<file path="src/rtl/mem_stage.sv">
// mem_stage: memory-access stage that sits directly after execute.
//
// Non-memory instructions are registered for one cycle and passed on to
// writeback. Misaligned loads/stores are reported straight away with AdrErr,
// and no bus cycle is issued for them. Aligned loads/stores run one req/ack
// transaction on the data bus. Stall is held high for the whole of that
// transaction. If no acknowledge arrives within TIMEOUT busy cycles, the stage
// gives up and reports BusErr.
//
// Handshake: MemReq and the bus fields (MemWe/MemAddr/MemBe/MemWdata) rise
// together and stay constant until the cycle after MemAck, or until timeout.
// MemAck and MemRdata count only while MemReq is high, and at any other time
// they are ignored. While Stall is high, the upstream stage holds its inputs
// and this stage ignores them. OutValid is a one-cycle pulse, and Wdata,
// AdrErr and BusErr are meaningful only during that pulse.
//
// Ports:
//   CLK, RST          clock, synchronous active-high reset
//   InValid/Ins/Result/Rdata2   instruction, address-or-value, store data
//   Stall             high while a bus transaction is outstanding
//   OutValid/Wdata/AdrErr/BusErr  writeback result pulse
//   MemReq/MemWe/MemAddr/MemBe/MemWdata  data bus request side
//   MemAck/MemRdata   data bus response side
//   dbg_state         current FSM state (0 = IDLE, 1 = BUSY)
module mem_stage #(
    parameter logic [7:0] TIMEOUT = 8'd255
) (
    input  logic        CLK,
    input  logic        RST,
    input  logic        InValid,
    input  logic [31:0] Ins,
    input  logic [31:0] Result,
    input  logic [31:0] Rdata2,
    output logic        Stall,
    output logic        OutValid,
    output logic [31:0] Wdata,
    output logic        AdrErr,
    output logic        BusErr,
    output logic        MemReq,
    output logic        MemWe,
    output logic [31:0] MemAddr,
    output logic [3:0]  MemBe,
    output logic [31:0] MemWdata,
    input  logic        MemAck,
    input  logic [31:0] MemRdata,
    output logic        dbg_state
);
    typedef enum logic {IDLE = 1'b0, BUSY = 1'b1} state_t;

    localparam logic [5:0] OP_LB  = 6'h20;
    localparam logic [5:0] OP_LH  = 6'h21;
    localparam logic [5:0] OP_LW  = 6'h23;
    localparam logic [5:0] OP_LBU = 6'h24;
    localparam logic [5:0] OP_LHU = 6'h25;
    localparam logic [5:0] OP_SB  = 6'h28;
    localparam logic [5:0] OP_SH  = 6'h29;
    localparam logic [5:0] OP_SW  = 6'h2B;

    state_t      state_q, state_d;
    logic [5:0]  op_q, op_d;
    logic [1:0]  off_q, off_d;
    logic [7:0]  cnt_q, cnt_d;
    logic        stall_q, stall_d;
    logic        out_valid_q, out_valid_d;
    logic [31:0] wdata_q, wdata_d;
    logic        adr_err_q, adr_err_d;
    logic        bus_err_q, bus_err_d;
    logic        mem_req_q, mem_req_d;
    logic        mem_we_q, mem_we_d;
    logic [31:0] mem_addr_q, mem_addr_d;
    logic [3:0]  mem_be_q, mem_be_d;
    logic [31:0] mem_wdata_q, mem_wdata_d;

    // Decode of the incoming instruction.
    logic [5:0]  in_op;
    logic [1:0]  in_off;
    logic        in_is_mem, in_is_store, in_misaligned;
    logic [3:0]  in_be;
    logic [31:0] in_store_data;

    always_comb begin
        in_op         = Ins[31:26];
        in_off        = Result[1:0];
        in_is_mem     = 1'b0;
        in_misaligned = 1'b0;
        in_be         = 4'b0000;
        in_store_data = 32'h0;
        in_is_store   = (in_op == OP_SB) || (in_op == OP_SH) || (in_op == OP_SW);
        case (in_op)
            OP_LB, OP_LBU, OP_SB: begin
                in_is_mem     = 1'b1;
                // Big-endian: byte offset 0 is the top lane.
                in_be         = 4'b0001 << (2'd3 - in_off);
                in_store_data = {4{Rdata2[7:0]}};
            end
            OP_LH, OP_LHU, OP_SH: begin
                in_is_mem     = 1'b1;
                in_misaligned = in_off[0];
                in_be         = in_off[1] ? 4'b0011 : 4'b1100;
                in_store_data = {2{Rdata2[15:0]}};
            end
            OP_LW, OP_SW: begin
                in_is_mem     = 1'b1;
                in_misaligned = |in_off;
                in_be         = 4'b1111;
                in_store_data = Rdata2;
            end
            default: ;
        endcase
    end

    // Right-justify the addressed lane of the returned word.
    logic [7:0]  ld_byte;
    logic [15:0] ld_half;
    logic [31:0] ld_data;

    always_comb begin
        case (off_q)
            2'd0:    ld_byte = MemRdata[31:24];
            2'd1:    ld_byte = MemRdata[23:16];
            2'd2:    ld_byte = MemRdata[15:8];
            default: ld_byte = MemRdata[7:0];
        endcase
        ld_half = off_q[1] ? MemRdata[15:0] : MemRdata[31:16];
        case (op_q)
            OP_LB:   ld_data = {{24{ld_byte[7]}}, ld_byte};
            OP_LBU:  ld_data = {24'h0, ld_byte};
            OP_LH:   ld_data = {{16{ld_half[15]}}, ld_half};
            OP_LHU:  ld_data = {16'h0, ld_half};
            default: ld_data = MemRdata;
        endcase
    end

    always_comb begin
        state_d     = state_q;
        op_d        = op_q;
        off_d       = off_q;
        cnt_d       = cnt_q;
        stall_d     = stall_q;
        mem_req_d   = mem_req_q;
        mem_we_d    = mem_we_q;
        mem_addr_d  = mem_addr_q;
        mem_be_d    = mem_be_q;
        mem_wdata_d = mem_wdata_q;
        // Result signals are single-cycle pulses by default.
        out_valid_d = 1'b0;
        wdata_d     = 32'h0;
        adr_err_d   = 1'b0;
        bus_err_d   = 1'b0;

        case (state_q)
            IDLE: begin
                if (InValid) begin
                    if (!in_is_mem) begin
                        out_valid_d = 1'b1;
                        wdata_d     = Result;
                    end else if (in_misaligned) begin
                        out_valid_d = 1'b1;
                        adr_err_d   = 1'b1;
                    end else begin
                        state_d     = BUSY;
                        stall_d     = 1'b1;
                        op_d        = in_op;
                        off_d       = in_off;
                        cnt_d       = 8'd0;
                        mem_req_d   = 1'b1;
                        mem_we_d    = in_is_store;
                        mem_addr_d  = {Result[31:2], 2'b00};
                        mem_be_d    = in_be;
                        mem_wdata_d = in_store_data;
                    end
                end
            end
            BUSY: begin
                // An acknowledge in the final timeout cycle still completes the access.
                if ((MemAck && mem_req_q) || (cnt_q == TIMEOUT - 8'd1)) begin
                    state_d     = IDLE;
                    stall_d     = 1'b0;
                    out_valid_d = 1'b1;
                    mem_req_d   = 1'b0;
                    mem_we_d    = 1'b0;
                    mem_addr_d  = 32'h0;
                    mem_be_d    = 4'b0000;
                    mem_wdata_d = 32'h0;
                    if (MemAck && mem_req_q) begin
                        wdata_d = mem_we_q ? 32'h0 : ld_data;
                    end else begin
                        bus_err_d = 1'b1;
                    end
                end else begin
                    cnt_d = cnt_q + 8'd1;
                end
            end
            default: state_d = IDLE;
        endcase
    end

    always_ff @(posedge CLK) begin
        if (RST) begin
            state_q     <= IDLE;
            op_q        <= 6'h0;
            off_q       <= 2'd0;
            cnt_q       <= 8'd0;
            stall_q     <= 1'b0;
            out_valid_q <= 1'b0;
            wdata_q     <= 32'h0;
            adr_err_q   <= 1'b0;
            bus_err_q   <= 1'b0;
            mem_req_q   <= 1'b0;
            mem_we_q    <= 1'b0;
            mem_addr_q  <= 32'h0;
            mem_be_q    <= 4'b0000;
            mem_wdata_q <= 32'h0;
        end else begin
            state_q     <= state_d;
            op_q        <= op_d;
            off_q       <= off_d;
            cnt_q       <= cnt_d;
            stall_q     <= stall_d;
            out_valid_q <= out_valid_d;
            wdata_q     <= wdata_d;
            adr_err_q   <= adr_err_d;
            bus_err_q   <= bus_err_d;
            mem_req_q   <= mem_req_d;
            mem_we_q    <= mem_we_d;
            mem_addr_q  <= mem_addr_d;
            mem_be_q    <= mem_be_d;
            mem_wdata_q <= mem_wdata_d;
        end
    end

    assign Stall     = stall_q;
    assign OutValid  = out_valid_q;
    assign Wdata     = wdata_q;
    assign AdrErr    = adr_err_q;
    assign BusErr    = bus_err_q;
    assign MemReq    = mem_req_q;
    assign MemWe     = mem_we_q;
    assign MemAddr   = mem_addr_q;
    assign MemBe     = mem_be_q;
    assign MemWdata  = mem_wdata_q;
    assign dbg_state = state_q;
endmodule

</file>
<file path="config.mk">
export PLATFORM = asap7
export DESIGN_NAME = mem_stage
export DESIGN_NICKNAME = d
export VERILOG_FILES = /design/src/rtl/mem_stage.sv
export SDC_FILE = /design/constraint.sdc
export NUM_CORES = 1
export LEC_CHECK = 0
export BUFFER_PORTS_ARGS = -buffer_cell BUFx4_ASAP7_75t_R
export CAP_MARGIN = 25
export CORE_UTILIZATION = 53
export CORNER = TC
export CTS_BUF_LIST = BUFx8_ASAP7_75t_R BUFx16f_ASAP7_75t_R
export DETAILED_ROUTE_END_ITERATION = 8
export HOLD_SLACK_MARGIN = 2.0
export PLACE_DENSITY = 0.78
export RECOVER_POWER = 25
export SLEW_MARGIN = 20
export SYNTH_ARGS = -nofsm -noshare
export SYNTH_HDL_FRONTEND = slang
export SYNTH_SLANG_ARGS = --single-unit
</file>
<file path="constraint.sdc">
# times in ps, capacitances in fF
create_clock -name CLK -period 330 [get_ports CLK]
set_clock_uncertainty 15 [all_clocks]
set_input_delay 33 -clock CLK [delete_from_list [all_inputs] [get_ports CLK]]
set_output_delay 33 -clock CLK [all_outputs]
set_load 0.5 [all_outputs]
</file>
==> results of run 1 <==
## worst paths after layout
| path | from | to | slack [ps] |
|---|---|---|---|
| setup reg to reg | off_q[1]$_SDFFE_PP0P_ | Wdata[12]$_SDFF_PP0_ | 11 |
| hold reg to reg | MemAddr[6]$_SDFFE_PP0P_ | MemAddr[6]$_SDFFE_PP0P_ | 50 |
| setup / recovery | off_q[1]$_SDFFE_PP0P_ | Wdata[12]$_SDFF_PP0_ | 11 |
| hold / removal | Result[16] | MemAddr[16]$_SDFFE_PP0P_ | 5 |
## through the flow
| stage | std cells | power (uW) | area [sq um] |
|---|---|---|---|
| floorplan | 860 | 534 | 99.4 |
| global placement | 1130 | 593 | 121 |
| detailed placement | 1130 | 594 | 121 |
| CTS | 1275 | 1230 | 137 |
| global route | 1276 | 1260 | 137 |
| finish | 1276 | 1230 | 137 |
## logic make-up after synthesis
group | count (synthesis) | synth area share (%)
AO/OA/AOI/OAI | 225 | 26.3
buffers and inverters | 220 | 12.0
flip-flops | 120 | 35.2
other | 1 | 0.0440
AND/OR/NAND/NOR | 293 | 26.4
## power groups by stage
stage	clock network [uW]	registers [uW]	logic (uW)
4_1_cts	629	448	157
5_1_grt	647	448	164
3_5_place_dp	0	459	135
2_1_floorplan	0	458	75.9
3_3_place_gp	0	459	134
6_report	627	448	158
## cells in the mapped netlist
library cell,n,area [sq um]
BUFx2_ASAP7_75t_R,59,4.30
OA33x2_ASAP7_75t_R,2,0.292
INVx1_ASAP7_75t_R,149,6.52
AND3x1_ASAP7_75t_R,28,2.45
NAND2x1_ASAP7_75t_R,57,4.99
AND2x2_ASAP7_75t_R,44,3.85
AO221x1_ASAP7_75t_R,3,0.437
TIELOx1_ASAP7_75t_R,1,0.0437
DFFHQNx1_ASAP7_75t_R,120,35.0
OR4x1_ASAP7_75t_R,7,0.714
OR2x2_ASAP7_75t_R,9,0.787
OR3x1_ASAP7_75t_R,92,8.05
AO31x2_ASAP7_75t_R,8,1.87
AO21x1_ASAP7_75t_R,28,2.45
NOR2x1_ASAP7_75t_R,37,3.24
NAND3x1_ASAP7_75t_R,1,0.160
AO32x1_ASAP7_75t_R,18,2.10
BUFx3_ASAP7_75t_R,8,0.700
OAI21x1_ASAP7_75t_R,1,0.117
OR5x1_ASAP7_75t_R,5,0.583
OA211x2_ASAP7_75t_R,23,2.68
AOI221x1_ASAP7_75t_R,1,0.204
OA21x2_ASAP7_75t_R,45,4.59
AOI21x1_ASAP7_75t_R,74,8.63
AND4x1_ASAP7_75t_R,6,0.612
INVx2_ASAP7_75t_R,1,0.0583
AO22x1_ASAP7_75t_R,18,2.36
BUFx4f_ASAP7_75t_R,3,0.350
AND5x1_ASAP7_75t_R,7,0.816
AO21x2_ASAP7_75t_R,4,0.408
## layout make-up
class,instances,area share [%]
Multi-Input combinational cell,518,38.3
Sequential cell,120,25.6
Timing Repair Buffer,354,23.9
Inverter,150,4.81
Clock buffer,19,4.34
Tap cell,100,2.13
Clock inverter,13,0.937
Tie cell,2,0.0639
## registers in the layout (all words and copies together) (netlist names)
| signal | count |
|---|---|
| AdrErr | 1 |
| op_q | 6 |
| OutValid | 1 |
| off_q | 2 |
| MemWdata | 32 |
| MemReq | 1 |
| cnt_q | 8 |
| Wdata | 32 |
| BusErr | 1 |
| MemAddr | 30 |
| MemBe | 4 |
| dbg_state | 1 |
| MemWe | 1 |
## routing by layer
layer / wire (um) / up-vias
M1: - / 3480
M2: 964 / 4663
M3: 1300 / 627
M4: 293 / 125
M5: 105 / 0
M6: 0 / 0
M7: 0 / -
## repair_timing
| action | CTS | global route |
|---|---|---|
| setup endpoints to repair | 1 | 1 |
| cloned | 0 | 0 |
| resized for setup | 1 | 1 |
| endpoints found under the hold margin | 101 | 1 |
| setup buffers | 0 | 0 |
| hold buffers | 113 | 1 |
## critical path, stage by stage, from the launching register on
cell and delay (ps):
DFFHQNx1_ASAP7_75t_R 90, NAND2x1_ASAP7_75t_R 26, OA211x2_ASAP7_75t_R 42, OR4x1_ASAP7_75t_R 74, AO31x2_ASAP7_75t_R 33, AOI21x1_ASAP7_75t_R 12
==> reports/summary.md, run 1 <==
Of the cells placed in the final design, the portion with a size suffix greater than 1 is 44.5%. Across the whole layout, storage elements account for 35.0 sq um. For this design the ratio of total power to cell area is 9010 nW/um^2. The number of cells on the worst reg-to-reg path is 5. The path type of the worst min-delay path was input port to flop. The number of violations of the max-capacitance limit was 0. The tools report the global router's overall resource usage as 13.2%.

In this run the core area contains 50 standard-cell rows. The logs give 0 for the number of slew-limit violations in the final report and 37 for the largest net degree at the start of global routing. The starting utilization of the core area is 53.9%, and the register bit count reported by yosys is 120. The setup-violating endpoint count in the final report is 0, and the switching part of the total is 24.4%. The highest fanout seen on the critical path is 11.

Dividing the detail-routed wire length by the instance count gives 2.09 um. The deepest level of the CTS H-tree is 4. CTS saw 120 sinks.

For the pin with the worst max-slew slack, the measured transition is 161 ps. The number of instances in the synthesized netlist was 859. Clock root buffer master: BUFx8_ASAP7_75t_R. In this run the deepest clock path goes through 2 buffers. Counting instances, the worst hold path has a depth of 5. For the switching power total, the log shows 301 uW.

STA classifies the critical path startpoint as a flop. In the global route stage, M4 resource usage came out at 4.43%. Global routing usage on M2: 28.9%.

Post-route DRC violation count: 0. The startpoint-to-endpoint class of the critical path is flop to flop. A synthesized cell averages 0.116 sq um.

TritonCTS built the clock tree. The layer flagged by global routing as most heavily used is M2. The wire-length estimate of the detail-placed layout is 1.92 mm. Setup slack on the critical path of the routed design comes to 11.2 ps. Global routing used 26.8% of the available M3 tracks.

Setup repair after global routing left no endpoint under its margin. The top-level port count is 239. The wire length of the first global-routing pass was 4.18 mm.

Combinational cells account for 12.8% of the total power. The number of I/O port buffers is 210, and the internal cell power is 933 uW. The max-slew headroom at the worst pin is 49.7%, and the setup slack after placement is 19.2 ps.

Counting the fill cells in the layout gives 920. The number of antenna repair diodes was 0. The largest voltage drop on the vdd net was 3760 uV; the first-pass iteration count of the detailed router was 4. Required time at the endpoint of the critical path: 370 ps.

The share of total power dissipated in the clock network is 50.9%. The final hold violation count was 0. The share of total power in sequential cells is 36.3%. The run gives 1 as the count of warnings emitted by yosys. Measured along the y axis, the die boundary spans 15.7 um. The worst setup path is captured at a flop. Counting the buffers created by CTS gives 17. Timing would allow up to 3140 MHz.

The number of DRC markers in iteration 0 is 179, and the total standard cell area after synthesis is 99.3 sq um. The die width was 15.7 um. The top cell types in the final layout, fill and taps aside, are 210 x BUFx4_ASAP7_75t_R, 148 x INVx1_ASAP7_75t_R, 120 x DFFHQNx1_ASAP7_75t_R. The routed layout has 8895 vias. The static leakage was 0.144 uW; the area added between synthesis and finish was 37.8%.

For this run, the register share of the synthesized area comes to 35.2%. Final hold analysis gives a worst-case slack of 4.61 ps. The end-of-flow core utilization was 74.2%; the clock insertion delay at the later pin of the skew report was 77 ps.

The minimum clock period works out to 319 ps. Data on the critical path arrives at its endpoint at 359 ps. Routed wire length: 2.67 mm. Most frequent standard cell in the layout excluding fill and tap cells: BUFx4_ASAP7_75t_R.

The synthesized netlist contains 30 unique library cells. In the final layout, the multi-input gates occupy 52.4 sq um. Global routing finished with a remaining overflow of 0.

For the via count of the first global-routing pass, the log shows 8379. The floorplan step defined a die boundary enclosing 246 sq um. The share of the clock period used by the worst path was 96.6%; the number of nets still failing antenna checks after routing was 0.

The region available for standard cell placement spans 184 sq um. Dividing the detail-routed via count by the number of cells gives 6.97. In the final design database the tool counted 1295 nets. The post-CTS clock slew at the launch and capture registers of the worst setup and hold paths works out to 12 ps. The run finished with clean final reports. At the end of routability-driven placement, the weighted congestion stood at 0.590. For the final routed database, the setup TNS stands at 0 ps.
Power figures use the tool's default switching activity.
==> run 2, diff against run 1 <==
- CORE_UTILIZATION: 53 -> 45
- PLACE_DENSITY: 0.78 -> 0.68
==> run 2 against run 1 <==
The flow now finishes with violations (hold timing). First-iteration DRC count grew 42%. Cell area grew 1.4%. Clock power shrank 1%. Critical path depth grew 1. Worst hold slack lost 6.2 ps. Combinational power grew 3%. Fmax grew 0.49%. Critical endpoint is now MemAddr[26]$_SDFFE_PP0P_. Largest cell class unchanged.
==> reports/summary.md, run 2 (synthesis results as in run 1) <==
The highest fanout seen on the critical path is 48 (was 11). The tools report the cell count after placement as 1142 (was 1130). The via count of the first global-routing pass was 8172 (was 8379); the power per standard cell area was 8860 nW/um^2 (was 9010 nW/um^2).

For the routability congestion estimate from global placement, the log shows 0.564 (was 0.590). The post-route DRC violation count was 0 (unchanged); the final hold violation count was 1 (was 0). The tools report the largest voltage drop on the vdd net as 4210 uV (was 3760 uV). The arrival time at the worst endpoint is 369 ps (was 359 ps).

The tools report the static leakage as 0.147 uW (was 0.144 uW). The remaining global-route overflow is 0 (unchanged), and the M2 routed wirelength after detailed routing is 1.06 mm (was 964 um). Path type of the worst min-delay path: input port to flop (unchanged).

The total via count after detailed routing was 8977 (was 8895). The checks that failed: hold timing. Setup-violating endpoint count in the final report: 0 (unchanged). The logs give 2.75 mm (was 2.67 mm) for the routed wire length and 1.96 mm (was 1.92 mm) for the final HPWL from detailed placement. The run gives 81 ps (was 77 ps) as the clock insertion delay at the later pin of the skew report. The number of slew-limit violations in the final report was 0 (unchanged). The most frequent standard cell in the layout excluding fill and tap cells was BUFx4_ASAP7_75t_R (unchanged). The total clock sinks was 120 (unchanged); the area added between synthesis and finish was 39.8% (was 37.8%). The run gives 216 sq um (was 184 sq um) as the core footprint.

The logs give 46.1% (was 53.9%) for the starting utilization of the core area and 239 (unchanged) for the top-level port count. The run gives 1317 (was 1295) as the net count reported at finish. The first-pass iteration count of the detailed router came out at 5 (was 4). Setup repair after global routing left no endpoint under its margin. The tools report the number of antenna repair diodes as 0 (unchanged).

The run gives 0 (unchanged) as the number of nets still failing antenna checks after routing. The max-slew headroom at the worst pin came out at 48.5% (was 49.7%). The minimum clock period was 317 ps (was 319 ps). The highest attainable clock frequency is 3150 MHz (was 3140 MHz). The category of the worst setup path launch point is a flop (unchanged).

The share of cells above drive strength 1 is 45.2% (was 44.5%), and the wire length of the first global-routing pass is 4.15 mm (was 4.18 mm). The M3 wire length was 1.24 mm (was 1.30 mm); the post-CTS clock slew at the launch and capture registers of the worst setup and hold paths was 12 ps (about the same). The overall power consumption came out at 1230 uW (about the same). TritonCTS built the clock tree. Commonest cells after routing, fill and taps aside: 210 x BUFx4_ASAP7_75t_R, 152 x INVx1_ASAP7_75t_R, 132 x BUFx2_ASAP7_75t_R (was 210 x BUFx4_ASAP7_75t_R, 148 x INVx1_ASAP7_75t_R, 120 x DFFHQNx1_ASAP7_75t_R). The wire length on M4 was 338 um (was 293 um); the slew of the pin with the lowest slew margin was 165 ps (was 161 ps).

The die height is 16.9 um (was 15.7 um). The deepest level of the CTS H-tree came out at 4 (unchanged). The count of standard-cell rows came out at 54 (was 50). The detail-routed net length per standard cell is 2.10 um (was 2.09 um). The die width works out to 16.9 um (was 15.7 um). For the global router's overall resource usage, the log shows 11.4% (was 13.2%).

The share of the clock period used by the worst path was 96.1% (was 96.6%); the largest net degree at the start of global routing was 49 (was 37). Number of DRC markers in iteration 0: 255 (was 179). The run gives 284 sq um (was 246 sq um) as the die outline area. The post-layout instance count excluding filler cells is 1306 (was 1276), and the number of violations of the max-capacitance limit is 0 (unchanged). The number of I/O port buffers is 210 (unchanged). The flow ran to the end, but the final reports show violations. Startpoint-to-endpoint class of the critical path: flop to flop (unchanged). Sort of element at the end of the critical path: a flop (unchanged). The clock root buffer master was BUFx8_ASAP7_75t_R (unchanged). The logs give 2 (unchanged) for the maximum number of buffers from clock root to sink and -1.61 ps (was 4.61 ps) for the worst hold margin. The required time at the endpoint of the critical path is 382 ps (was 370 ps), and the number of buffers added by the clock tree synthesis step is 17 (unchanged). Detailed-route vias per instance: 6.87 (was 6.97).
run 2: report_power, final:
group	internal, uW	switching (uW)	leakage [uW]	total, uW
Combinational	92.4	69.9	0.110	162
Sequential	444	3.73	0.0264	448
Clock	410	210	0.0104	620
Total	947	284	0.147	1230
run 2: cell type report:
class,instances,area [sq um]
clock buffer,23,6.36
clock inverter,9,0.583
fill,1145,76.9
inverter,150,6.58
multi-input combinational,518,52.4
sequential,120,35.0
tap,108,3.15
tie,2,0.0875
timing repair buffer,376,34.7
run 2: what timing repair did:
item                                   in CTS  in global routing
pin swaps                                   0                  1
endpoints found under the hold margin     102                 22
setup endpoints to repair                   8                 29
setup buffers                               0                  2
gates resized for setup                     1                  0
hold buffers                              108                 22
run 2: worst max-delay path, stage by stage (launching register included):
cell	delay [ps]
DFFHQNx1_ASAP7_75t_R	57
OR4x1_ASAP7_75t_R	39
OR5x1_ASAP7_75t_R	60
AOI21x1_ASAP7_75t_R	25
BUFx6f_ASAP7_75t_R	34
OR3x1_ASAP7_75t_R	34
AOI21x1_ASAP7_75t_R	10
run 2: path summary, 6_finish.rpt:
check	from	end	slack (ps)	depth (start not counted)
worst max register to register	cnt_q[4]$_SDFFE_PP0P_	MemAddr[26]$_SDFFE_PP0P_	13	6
worst min-delay path	MemRdata[10]	Wdata[10]$_SDFF_PP0_	-2	4
worst max-delay path	cnt_q[4]$_SDFFE_PP0P_	MemAddr[26]$_SDFFE_PP0P_	13	6
worst min register to register	op_q[4]$_SDFFE_PP0P_	op_q[4]$_SDFFE_PP0P_	49	2
run 2: metrics by stage:
stage | utilization (%) | cell area [sq um] | setup WS (ps) | setup TNS (ps)
floorplan | - | 99.4 | 22.6 | 0
global placement | 56.7 | 122 | 4.43 | 0
detailed placement | 56.7 | 122 | -0.0378 | -0.0378
CTS | 63.6 | 137 | 13.8 | 0
global route | 64.4 | 139 | 6.98 | 0
finish | 64.4 | 139 | 12.8 | 0
run 2: metal layers:
metal  up-vias  global-route usage, %  part of all wire, %
M1        3524                      -                    -
M2        4688                   27.2                   38
M3         643                   21.1                   45
M4         122                   3.93                   12
M5           0                   3.66                  4.1
M6           0                      0                    0
M7           -                      0                    0
==> run 3, diff against run 2 <==
- CORE_UTILIZATION: 45 -> 30
- PLACE_DENSITY: 0.68 -> 0.49
==> run 3 against run 2 <==
The run now ends clean. Non-clock buffer count shrank 10. Worst setup slack gained 0.21 ps. Total power increased by 5.1%. Critical endpoint is now dbg_state.
==> reports/summary.md, run 3 (synthesis results as in run 1) <==
The flow ran to the end, and the final reports show no timing, DRC or antenna violations. For the largest net degree at the start of global routing, the log shows 55 (was 49). The critical-path cell with the highest stage delay is DFFHQNx1_ASAP7_75t_R (was OR5x1_ASAP7_75t_R).

The post-CTS clock slew at the launch and capture registers of the worst setup and hold paths is 12 ps (about the same). The routed wire length was 2.97 mm (was 2.75 mm). The tools report the post-layout instance count excluding filler cells as 1321 (was 1306). The logs give 1307 (was 1317) for the net count reported at finish and 42.6% (was 64.4%) for the end-of-flow core utilization. The share of the clock period used by the worst path was 96.1% (about the same); the number of DRC markers in iteration 0 was 189 (was 255).

The run gives 17 (unchanged) as the number of buffers added by the clock tree synthesis step. The tools report the number of nets still failing antenna checks after routing as 0 (unchanged). The top-level port count was 239 (unchanged). The tools report the die outline area as 408 sq um (was 284 sq um). Cell type group with the largest total delay on the critical path: buffers and inverters (was simple AND/OR/NAND/NOR gates). The highest fanout seen on the critical path was 27 (was 48).

The total clock sinks was 120 (unchanged); the post-route DRC violation count was 0 (unchanged). The logs give 1169 (was 1142) for the cell count after placement and 269 ps (was 369 ps) for the arrival time at the worst endpoint. The logs give 4.48 mm (was 4.15 mm) for the wire length of the first global-routing pass and 1.36 mm (was 1.24 mm) for the M3 wire length. The core footprint is 328 sq um (was 216 sq um), and the wire length on M4 is 239 um (was 338 um). For the max-slew headroom at the worst pin, the log shows 53.0% (was 48.5%).

The deepest level of the CTS H-tree is 4 (unchanged). The via count of the first global-routing pass was 8275 (was 8172); the power per standard cell area was 9260 nW/um^2 (was 8860 nW/um^2). The run gives 0 (unchanged) as the setup-violating endpoint count in the final report. Setup repair after global routing left no endpoint under its margin. Startpoint-to-endpoint class of the critical path: flop to output pin (was flop to flop). The share of cells above drive strength 1 was 44.9% (was 45.2%). The remaining global-route overflow was 0 (unchanged); the delay of the slowest cell on the worst path was 68 ps (was 60 ps).

The die height was 20.2 um (was 16.9 um); the worst setup slack after layout was 13.0 ps (was 12.8 ps). The switching part of the total is 24.0% (was 23.1%). Area added between synthesis and finish: 40.6% (was 39.8%). The tools report the category of the worst setup path launch point as a flop (unchanged).

The largest voltage drop on the vdd net came out at 5330 uV (was 4210 uV). The tools report the sort of element at the end of the critical path as an output pin (was a flop). Share of total power in sequential cells: 34.6% (was 36.4%). The total buffers and inverters traversed by the critical path is 3 (was 1), and the routability congestion estimate from global placement is 0.543 (was 0.564). The run gives 983 uW (was 947 uW) as the internal cell power. For the final HPWL from detailed placement, the log shows 2.16 mm (was 1.96 mm). The tools report the clock root buffer master as BUFx8_ASAP7_75t_R (unchanged).

The detail-routed net length per standard cell is 2.25 um (was 2.10 um). The most frequent standard cell in the layout excluding fill and tap cells is BUFx4_ASAP7_75t_R (unchanged). The run gives 30.3% (was 46.1%) as the starting utilization of the core area. Count of standard-cell rows: 67 (was 54).

The logs give 2 (unchanged) for the maximum number of buffers from clock root to sink and 1.28 mm (was 1.06 mm) for the M2 routed wirelength after detailed routing. The minimum clock period was 317 ps (about the same). The number of I/O port buffers came out at 210 (unchanged).

TritonCTS built the clock tree. Commonest cells after routing, fill and taps aside: 210 x BUFx4_ASAP7_75t_R, 149 x INVx1_ASAP7_75t_R, 120 x DFFHQNx1_ASAP7_75t_R, 120 x BUFx2_ASAP7_75t_R, 92 x OR3x1_ASAP7_75t_R (was 210 x BUFx4_ASAP7_75t_R, 152 x INVx1_ASAP7_75t_R, 132 x BUFx2_ASAP7_75t_R). The placed cell area is 123 sq um (was 122 sq um), and the final hold violation count is 0 (was 1).

The required time at the endpoint of the critical path came out at 282 ps (was 382 ps). The global router's overall resource usage came out at 8.80% (was 11.4%). The path type of the worst min-delay path was input port to flop (unchanged). Total via count after detailed routing: 8675 (was 8977).

The tools report the number of slew-limit violations in the final report as 0 (unchanged). The tools report the first-pass iteration count of the detailed router as 3 (was 5). The die width is 20.2 um (was 16.9 um), and the final non-filler cell area is 140 sq um (was 139 sq um). The part of the total power dissipated in the clock network is 53.0% (was 50.4%). The run gives 0.148 uW (was 0.147 uW) as the static leakage. The switching power total is 310 uW (was 284 uW), and the number of antenna repair diodes is 0 (unchanged).

The setup TNS after final layout was 0 ps (unchanged); the number of violations of the max-capacitance limit was 0 (unchanged). The slew of the pin with the lowest slew margin is 150 ps (was 165 ps), and the combinational share of power is 12.4% (was 13.2%). The tools report the setup slack after placement as 13.5 ps (was -0.0378 ps). The tools report the highest attainable clock frequency as 3150 MHz (about the same). Ordered list of cells on the worst path: INVx1 > BUFx6f > BUFx4 (was OR4x1 > OR5x1 > AOI21x1 > BUFx6f > OR3x1 > AOI21x1). The clock insertion delay at the later pin of the skew report is 78 ps (was 81 ps).

Detailed-route vias per instance: 6.57 (was 6.87).
-- run 3: cell count changes in the layout (fill, tap and decap cells not counted), moves of 2 or more --
cell,previous run,this run
INVx1_ASAP7_75t_R,152,149
BUFx2_ASAP7_75t_R,132,120
INVx5_ASAP7_75t_R,1,4
BUFx8_ASAP7_75t_R,7,2
BUFx16f_ASAP7_75t_R,16,20
INVx6_ASAP7_75t_R,0,2
-- run 3: power by group through the flow --
stage / Combinational (uW) / Clock (uW) / Sequential (uW)
after global routing: 168 / 707 / 447
final: 160 / 686 / 447
after detailed placement: 138 / 0 / 459
after global placement: 138 / 0 / 459
after floorplan: 75.9 / 0 / 458
after CTS: 161 / 693 / 448
-- run 3: metal layers --
layer	track usage, %	vias to the layer above	share of wire [%]
M3	16.9	459	46
M1	-	3503	-
M5	2.23	0	3.1
M7	0	-	0
M2	20.8	4616	43
M6	0	0	0
M4	3.05	97	8.0
-- run 3: final timing paths --
kind                           startpoint                       end  slack, ps  cells past startpoint
setup reg to reg    cnt_q[7]$_SDFFE_PP0P_  MemAddr[29]$_SDFFE_PP0P_         13                      6
hold / removal                MemRdata[8]       Wdata[8]$_SDFF_PP0_          3                      4
hold reg to reg   MemAddr[6]$_SDFFE_PP0P_   MemAddr[6]$_SDFFE_PP0P_         50                      2
setup / recovery     dbg_state$_SDFF_PP0_                 dbg_state         13                      3
-- run 3: cell type report --
| type | count | area, sq um |
|---|---|---|
| Sequential cell | 120 | 35.0 |
| Fill cell | 1798 | 189 |
| Multi-Input combinational cell | 518 | 52.4 |
| Timing Repair Buffer | 366 | 34.1 |
| Clock inverter | 9 | 0.860 |
| Clock buffer | 22 | 6.77 |
| Tap cell | 134 | 3.91 |
| Inverter | 150 | 6.58 |
| Tie cell | 2 | 0.0875 |
-- run 3: stage by stage --
stage               hold slack [ps]  total power [uW]
floorplan                      32.5               534
global placement               50.1               597
detailed placement             50.1               597
CTS                            2.16              1300
global route                   2.20              1320
finish                         2.90              1290
-- run 3: what timing repair did --
action	4_1_cts	5_1_grt
setup endpoints to repair	0	51
hold buffers	116	2
resized for setup	0	2
endpoints found under the hold margin	103	3
setup buffers	0	3
-- run 3: worst register-to-register path: stages (launching register included) --
cell and delay [ps]:
DFFHQNx1_ASAP7_75t_R 61, OR4x1_ASAP7_75t_R 41, OR5x1_ASAP7_75t_R 60, AOI21x1_ASAP7_75t_R 30, BUFx10_ASAP7_75t_R 38, OR3x1_ASAP7_75t_R 50, AOI21x1_ASAP7_75t_R 10
